==> src/rtl/rand_stream_checker_pkg.sv <==
// Shared xorshift32 constants, forward/inverse step functions and checker FSM states.
// The generator side uses the same shift constants.
package rand_stream_checker_pkg;

    localparam int unsigned XS_A = 13;
    localparam int unsigned XS_B = 17;
    localparam int unsigned XS_C = 5;

    typedef enum logic {
        IDLE,
        COLLECT
    } state_e;

    function automatic logic [31:0] xs_fwd(input logic [31:0] x);
        logic [31:0] y;
        y = x ^ (x << XS_A);
        y = y ^ (y >> XS_B);
        y = y ^ (y << XS_C);
        return y;
    endfunction

    // Each inverse undoes one xor-shift by folding in every multiple of the shift.
    function automatic logic [31:0] xs_inv_c(input logic [31:0] y);
        logic [31:0] r;
        r = y;
        for (int unsigned s = XS_C; s < 32; s += XS_C) r = r ^ (y << s);
        return r;
    endfunction

    function automatic logic [31:0] xs_inv_b(input logic [31:0] y);
        logic [31:0] r;
        r = y;
        for (int unsigned s = XS_B; s < 32; s += XS_B) r = r ^ (y >> s);
        return r;
    endfunction

    function automatic logic [31:0] xs_inv_a(input logic [31:0] y);
        logic [31:0] r;
        r = y;
        for (int unsigned s = XS_A; s < 32; s += XS_A) r = r ^ (y << s);
        return r;
    endfunction

endpackage

==> src/rtl/rand_stream_checker_inv_pipe.sv <==
// Three-stage registered xorshift32 inverse: recovers the seed from the first stream word.
module xorshift_inv_pipe
    import rand_stream_checker_pkg::*;
(
    input  logic        clk,
    input  logic        rst_n,
    input  logic        in_valid,
    input  logic [31:0] in_data,
    output logic        out_valid,
    output logic [31:0] seed
);

    logic [31:0] s1_q, s2_q, s3_q;
    logic [2:0]  v_q;

    always_ff @(posedge clk or negedge rst_n) begin
        if (!rst_n) begin
            s1_q <= '0;
            s2_q <= '0;
            s3_q <= '0;
            v_q  <= '0;
        end else begin
            v_q <= {v_q[1:0], in_valid};
            if (in_valid) s1_q <= xs_inv_c(in_data);
            if (v_q[0])   s2_q <= xs_inv_b(s1_q);
            if (v_q[1])   s3_q <= xs_inv_a(s2_q);
        end
    end

    assign out_valid = v_q[2];
    assign seed      = s3_q;

endmodule

==> config.mk <==
export PLATFORM = asap7
export DESIGN_NAME = xorshift_inv_pipe
export DESIGN_NICKNAME = d
export VERILOG_FILES = /design/src/rtl/rand_stream_checker_pkg.sv /design/src/rtl/rand_stream_checker_inv_pipe.sv
export SDC_FILE = /design/constraint.sdc
export NUM_CORES = 1
export LEC_CHECK = 0
export BUFFER_PORTS_ARGS = -buffer_cell BUFx3_ASAP7_75t_R
export CELL_PAD_IN_SITES_DETAIL_PLACEMENT = 0
export CELL_PAD_IN_SITES_GLOBAL_PLACEMENT = 1
export CORE_MARGIN = 1.5
export CORE_UTILIZATION = 35
export CORNER = TC
export CTS_CLUSTER_DIAMETER = 40
export DETAILED_ROUTE_END_ITERATION = 8
export PLACE_DENSITY = 0.6
export SYNTH_ARGS = -nofsm -noshare
export SYNTH_HDL_FRONTEND = slang
export SYNTH_SLANG_ARGS = --single-unit
==> constraint.sdc <==
# times in ps, capacitances in fF
create_clock -name clk -period 220 [get_ports clk]
set_input_delay 11 -clock clk [delete_from_list [all_inputs] [get_ports clk]]
set_output_delay 11 -clock clk [all_outputs]
set_load 10 [all_outputs]
==> impl_summary.txt, run 1 <==
----------------------------------------------------
[Floorplan]
  Initial cell density of the core ... 0.357
  Ports ... 68
  Die width ... 17.3 um
  Die Span Y ... 17.3 um
  Total die area ... approximately 300 um2
  Number of standard-cell rows in the floorplan ... 52
  Placeable core area ... ~200 um2

[Finish]
  Non-filler instance count after layout ... 768
  ANT cells ... 0
  Number of nets in the layout ... slightly below 700
  Share of layout cells above drive strength 1 ... 0.428
  Area added between synthesis and finish ... 25.9%

[Timing]
  RSZ-0062 raised after global routing ... false
  Max Slew Vio Count ... 0
  Number of hold violations in the final report ... 0
  Final sum of negative setup slack ... 0 ps
  Max Fclk ... 5110 MHz
  Final clock period utilization by the worst path ... 0.889
  Slew at the pin closest to its max-slew limit ... just under 100 ps
  Hold slack final ... around 2.9 ps
  Final worst path period need ... a little under 200 ps
  Slew margin rel. ... 0.693
  Final Skew ... 4.48 ps
  Count of endpoints failing setup in the final report ... 0

[CTS]
  Root Buffer ... BUFx4_ASAP7_75t_R
  Deepest level of the CTS H-tree ... 3
  Deepest clock path buffer count ... 2
  Later-pin clock latency in the skew report ... approximately 66 ps
  Number of buffers created by CTS ... 9
  Clock tree sinks ... slightly below 100
  Post-cts sizing count ... 0
  Clock transition at the registers of the reported paths ... 28 ps
  TritonCTS clock tree ... built

[Logic synthesis]
  Synth Register Bits ... roughly 100
  Library cell with the largest summed area after synthesis ... DFFASRHQNx1_ASAP7_75t_R
  Dominant cell by count in the synthesized netlist ... DFFASRHQNx1_ASAP7_75t_R
  Main area contributors after synthesis ... DFFASRHQNx1_ASAP7_75t_R, XOR2x2_ASAP7_75t_R, AND2x2_ASAP7_75t_R
  Share of synthesized area occupied by flip-flops and latches ... 0.526
  Synthesized area per cell ... between 0.15 and 0.2 um2
  Cell variety after synth ... 18
  Async set-reset flop share out of synthesis ... 1.00
  Number of warnings reported in the yosys synthesis log ... 1
  Post-synthesis instance area ... a little over 70 um2
  Most instantiated cells after synthesis ... DFFASRHQNx1_ASAP7_75t_R, INVx1_ASAP7_75t_R, AND2x2_ASAP7_75t_R
  Leading register cell type out of synthesis ... DFFASRHQNx1_ASAP7_75t_R
  Yosys top cell area share ... 0.526
  Synthesized netlist cell count ... ~440

[Worst setup path]
  Worst-case register-to-register setup slack ... ~24 ps
  Capturing element type of the critical path ... register
  Beginning of the critical path ... v_q[1]
  WP data arrival ... about 240 ps
  Maximum fanout along the worst path ... 51
  WS Path Type ... reg2reg
  Startpoint Class ... register
  Data required time of the critical path ... between 200 and 300 ps
  FF-to-FF path depth ... 3
  Reg-to-Reg Start ... v_q[1]
  Worst r2r dst ... seed[30]

[Detailed routing]
  Routed wire length ... ~1.3 mm
  Initial DRC count ... slightly above 90
  Total vias in the final route ... 4148
  Count of nets left with antenna violations after detail routing ... 0
  Routed wire length per instance ... roughly 1.7 um
  Residual DRC ... 0
  Vias per cell ... ~5.4
  Number of detailed-route iterations in the first pass ... 3

[Worst hold path]
  Worst hold-check path type ... in2reg
  Number of cells on the worst hold path ... 5
  Startpoint of the tightest hold check path ... in_data[22]
  Capture endpoint of the worst hold path ... s1_q[22]

[Global route]
  Busiest grt layer ... M2
  Global Route M4 Usage ... 0.0147
  Total gr overflow ... 0
  Maximum number of pins on one net before global-route repair ... 55
  Total Routing Usage GR ... 0.0544
  GRT M2 Usage ... 0.138
  GR M3 Demand/Resource ... 0.0974
  Global-route wire length before repair ... ~2.1 mm
  Vias in the first global route ... 4112

[Place]
  Count of buffers inserted at the top-level ports ... 67
  Instance count after placement with tap cells included ... 698
  Final weighted congestion in routability-driven placement ... ~0.52
  Detailed-placement wirelength estimate ... 952 um

[Run]
  Max-cap check violation count ... 0

[Power]
  Part of the total power dissipated in sequential elements ... 0.396
  Power per cell area ... between 20000 and 25000 nW/um2
  Combinational cell fraction of total power ... 0.447
  Clock network fraction of design power ... 0.157
  Internal power ... ~1.2 mW
  Switching power summed over all nets ... roughly 710 uW
  Switching Fraction ... 0.377
  VDD IR max ... approximately 6 mV
  Leakage power figure ... 57.5 nW

[Outcome]
  Result of the run ... finished clean

----------------------------------------------------
-- critical path, cell delays in order, from the launching register on --
cell and delay (ps):
DFFASRHQNx1_ASAP7_75t_R 66, BUFx6f_ASAP7_75t_R 42, AND2x2_ASAP7_75t_R 36, AO21x1_ASAP7_75t_R 15
-- metal layers --
metal | vias up | routed length (um) | share of wire
M6 | 0 | 0 | 0
M3 | 132 | 566 | 0.45
M1 | 1654 | - | -
M2 | 2328 | 600 | 0.47
M7 | - | 0 | 0
M4 | 34 | 70 | 0.055
M5 | 0 | 32 | 0.025
-- kinds of logic (layout without fill, tap and decap cells) --
family                    Yosys count  in the layout  synth area share
xor gates and xnor gates           74             74             0.170
AOI/OAI and AO/OA                  96             96             0.133
other                               1             99          0.000612
and+or+nand+nor                    96             96             0.118
buffers and inverters              72            200            0.0533
DFF                                99             99             0.526
-- stage by stage --
| stage | power [mW] | setup slack, ps | area [um2] | util |
|---|---|---|---|---|
| after global routing | 1.96 | 18.1 | 89.9 | 0.449 |
| after global placement | 1.60 | 36.6 | 84.3 | 0.421 |
| final | 1.89 | 24.5 | 89.9 | 0.449 |
| after floorplan | 1.42 | 28.4 | 75.7 | - |
| after detailed placement | 1.60 | 34.0 | 84.3 | 0.421 |
| after CTS | 1.91 | 23.8 | 89.9 | 0.449 |
-- worst max-delay path by stage --
stage | slack, ps | endpoint
2_1_floorplan | 28 | s2_q[22]
3_3_place_gp | 37 | s1_q[0]
3_5_place_dp | 34 | s1_q[0]
4_1_cts | 24 | seed[14]
5_1_grt | 18 | seed[11]
6_report | 24 | seed[30]
-- layout make-up --
cell class,count,area (um2)
fillers,1062,110
flip-flops and latches,99,37.5
multi-input cells,266,30.0
repair buffers,131,11.0
tie cells,99,4.33
well taps,104,3.03
inverters,53,2.33
clock buffers,15,1.59
clock inverters,1,0.0729
-- timing repair --
action                    CTS  global route
hold buffers               53             1
hold endpoints to repair   51             2
setup buffers               0             0
-- power groups by stage --
| stage | clock, mW | sequential [mW] | combinational [mW] |
|---|---|---|---|
| finish | 0.297 | 0.749 | 0.846 |
| CTS | 0.301 | 0.752 | 0.856 |
| detailed placement | 0 | 0.767 | 0.834 |
| global placement | 0 | 0.767 | 0.832 |
| global route | 0.317 | 0.760 | 0.885 |
| floorplan | 0 | 0.751 | 0.670 |
-- cells in the final DEF, fill, tap and decap left out, types with 18 or more instances in the layout --
cell                     synthesis  final
TIEHIx1_ASAP7_75t_R              1     99
INVx1_ASAP7_75t_R               52     52
XNOR2x2_ASAP7_75t_R             22     22
DFFASRHQNx1_ASAP7_75t_R         99     99
XOR2x2_ASAP7_75t_R              32     32
AO21x1_ASAP7_75t_R              40     40
BUFx3_ASAP7_75t_R                3     72
XNOR2x1_ASAP7_75t_R             18     18
AOI21x1_ASAP7_75t_R             18     18
OA21x2_ASAP7_75t_R              36     36
NAND2x1_ASAP7_75t_R             36     36
BUFx2_ASAP7_75t_R               15     58
AND2x2_ASAP7_75t_R              44     44
-- flip-flops by register name, summed over array words and instances (netlist names) --
name	count
s1_q	32
s2_q	32
seed	32
v_q	3
No activity file was read; power rests on OpenSTA's default activity.
==> run 2: changes to the inputs <==
--- a/config.mk
+++ b/config.mk
@@ -11,3 +11,3 @@
 export CORE_MARGIN = 1.5
-export CORE_UTILIZATION = 35
+export CORE_UTILIZATION = 48
 export CORNER = TC
@@ -15,3 +15,3 @@
 export DETAILED_ROUTE_END_ITERATION = 8
-export PLACE_DENSITY = 0.6
+export PLACE_DENSITY = 0.78
 export SYNTH_ARGS = -nofsm -noshare
==> constraint.sdc (replaced) <==
# times in ps, capacitances in fF
create_clock -name clk -period 220 [get_ports clk]
set_input_delay 44 -clock clk [delete_from_list [all_inputs] [get_ports clk]]
set_output_delay 44 -clock clk [all_outputs]
set_load 10 [all_outputs]
==> impl_summary.txt, run 2 (synthesized netlist as in run 1, its figures left out) <==
----------------------------------------------------
[Outcome]
  Result of the run ... finished clean

[Timing]
  Slew at the pin closest to its max-slew limit ... 87.4 ps (-10.9 ps)
  Number of hold violations in the final report ... 0 (unchanged)
  Final Skew ... 4.75 ps (+0.272 ps)
  Slew margin rel. ... 0.727 (+0.0342)
  Max Slew Vio Count ... 0 (unchanged)
  Count of endpoints failing setup in the final report ... 0 (unchanged)
  Final worst path period need ... 219 ps (+23.8 ps)
  Max Fclk ... 4560 MHz (-11%)
  Final clock period utilization by the worst path ... 0.997 (+0.108)
  RSZ-0062 raised after global routing ... true

[Power]
  Overall power consumption ... 2.00 mW (+5.9%)
  Leakage power figure ... 60.9 nW (+5.9%)
  VDD IR max ... 5.16 mV (-13%)
  Power per cell area ... 22100 nW/um2 (+5.1%)

[Worst setup path]
  Largest stage delay, worst path ... 68 ps (about the same)
  Data required time of the critical path ... 176 ps (-93 ps)
  Family with the most delay on the worst path ... flip-flops
  WP data arrival ... 175 ps (-69 ps)
  Standard cell with the maximum stage delay on the critical path ... DFFASRHQNx1_ASAP7_75t_R
  WS Path Type ... reg2out
  Maximum fanout along the worst path ... 2 (-96%)
  Startpoint Class ... register
  Capturing element type of the critical path ... output port
  Critical path buffers and inverters ... 2 (+1)
  Critical Path, Cell by Cell ... INVx1, BUFx6f

[Floorplan]
  Number of standard-cell rows in the floorplan ... 44 (-15%)
  Initial cell density of the core ... 0.495 (+0.138)
  Die width ... 15.2 um (-12%)
  Ports ... 68 (unchanged)
  Total die area ... 231 um2 (-23%)
  Placeable core area ... 144 um2 (-28%)
  Die Span Y ... 15.2 um (-12%)

[Detailed routing]
  Residual DRC ... 0 (unchanged)
  Routed wire length ... 1.17 mm (-7.9%)
  Total vias in the final route ... 4091 (-1.4%)
  Routed wire length per instance ... 1.60 um (-3.5%)
  Initial DRC count ... 154 (+67%)
  Vias per cell ... 5.58 (+3.3%)
  Number of detailed-route iterations in the first pass ... 3 (unchanged)
  Count of nets left with antenna violations after detail routing ... 0 (unchanged)

[Place]
  Detailed-placement wirelength estimate ... 919 um (-3.5%)
  Post-placement cell area ... 84.2 um2 (-0.17%)
  Final weighted congestion in routability-driven placement ... 0.513 (-0.83%)
  Count of buffers inserted at the top-level ports ... 67 (unchanged)
  Instance count after placement with tap cells included ... 685 (-1.9%)

[CTS]
  Number of buffers created by CTS ... 9 (unchanged)
  TritonCTS clock tree ... built
  Clock transition at the registers of the reported paths ... 27 ps (about the same)
  Later-pin clock latency in the skew report ... 65 ps (about the same)
  Deepest level of the CTS H-tree ... 3 (unchanged)
  Clock tree sinks ... 99 (unchanged)
  Deepest clock path buffer count ... 2 (unchanged)
  Root Buffer ... BUFx4_ASAP7_75t_R

[Finish]
  Non-filler instance count after layout ... 733 (-4.6%)
  Fillers ... 768 (-28%)
  Number of nets in the layout ... 676 (-2.6%)
  Area added between synthesis and finish ... 26.8%
  Share of layout cells above drive strength 1 ... 0.422 (-0.00601)
  Final core utilization ... 0.627 (+0.178)
  Leading cell types in the layout, fill and taps excluded ... DFFASRHQNx1_ASAP7_75t_R, TIEHIx1_ASAP7_75t_R, BUFx3_ASAP7_75t_R, INVx1_ASAP7_75t_R, AND2x2_ASAP7_75t_R
  ANT cells ... 0 (unchanged)
  Post-route standard cell area excluding fillers ... 90.6 um2 (+0.70%)
  Sequential cell area ... 37.5 um2 (unchanged)
  Area of the multi-input gates ... 30.0 um2 (unchanged)

[Run]
  Max-cap check violation count ... 0 (unchanged)

[Worst hold path]
  Worst hold-check path type ... in2reg

[Global route]
  Total gr overflow ... 0 (unchanged)
  Global-route wire length before repair ... 1.97 mm (-7.1%)
  Maximum number of pins on one net before global-route repair ... 52 (-5.5%)
  Vias in the first global route ... 3903 (-5.1%)
  Total Routing Usage GR ... 0.0658 (+0.0114)

----------------------------------------------------
==> run 2: repair_timing <==
action / 4_1_cts / 5_1_grt
hold buffers: 7 / 0
hold endpoints to repair: 22 / 0
setup buffers: 19 / 7
resized for setup: 8 / 63
setup endpoints to repair: 19 / 32
==> run 2: layout make-up <==
type	count	area share
flip-flops and latches	99	0.414
tie cells	99	0.0478
multi-input cells	266	0.332
clock buffers	14	0.0171
clock inverters	1	0.000805
repair buffers	113	0.133
well taps	88	0.0283
inverters	53	0.0269
==> run 2: final timing paths <==
| kind | start | to | slack [ps] | depth (start not counted) |
|---|---|---|---|---|
| max | seed[4] | seed[4] | 0.7 | 2 |
| min | in_data[20] | s1_q[20] | 4 | 3 |
| max reg2reg | v_q[1] | seed[8] | 30 | 3 |
| min reg2reg | s1_q[9] | s1_q[9] | 59 | 1 |
| max in group asynchronous | rst_n | s1_q[22] | 169 | 3 |
| min in group asynchronous | rst_n | s2_q[2] | 10 | 3 |
==> run 2: worst register-to-register path: stages (launching register included) <==
cell and delay (ps):
DFFASRHQNx1_ASAP7_75t_R 68, BUFx6f_ASAP7_75t_R 44, NAND2x1_ASAP7_75t_R 37, OA21x2_ASAP7_75t_R 24
==> run 2: stage by stage <==
step / setup WS (ps) / hold WS [ps] / TNS [ps]
2_1_floorplan: 28.4 / 22.8 / 0
3_3_place_gp: 17.6 / 52.2 / 0
3_5_place_dp: 15.5 / 51.9 / 0
4_1_cts: 0.0382 / 2.91 / 0
5_1_grt: -9.34 / 0.0618 / -75.4
6_report: 0.652 / 4.42 / 0
==> run 2: per-layer routing <==
metal / track usage / vias to the layer above / wire length [um]
M4: 0.0198 / 28 / 77
M3: 0.117 / 148 / 532
M7: 0 / - / 0
M2: 0.167 / 2295 / 532
M1: - / 1620 / -
M6: 0 / 0 / 0
M5: 0.0207 / 0 / 28
==> run 2: power breakdown <==
group / leakage [nW] / internal (mW) / switching, mW
Combinational: 41.0 / 0.491 / 0.474
Sequential: 17.9 / 0.653 / 0.0942
Clock: 1.97 / 0.127 / 0.163
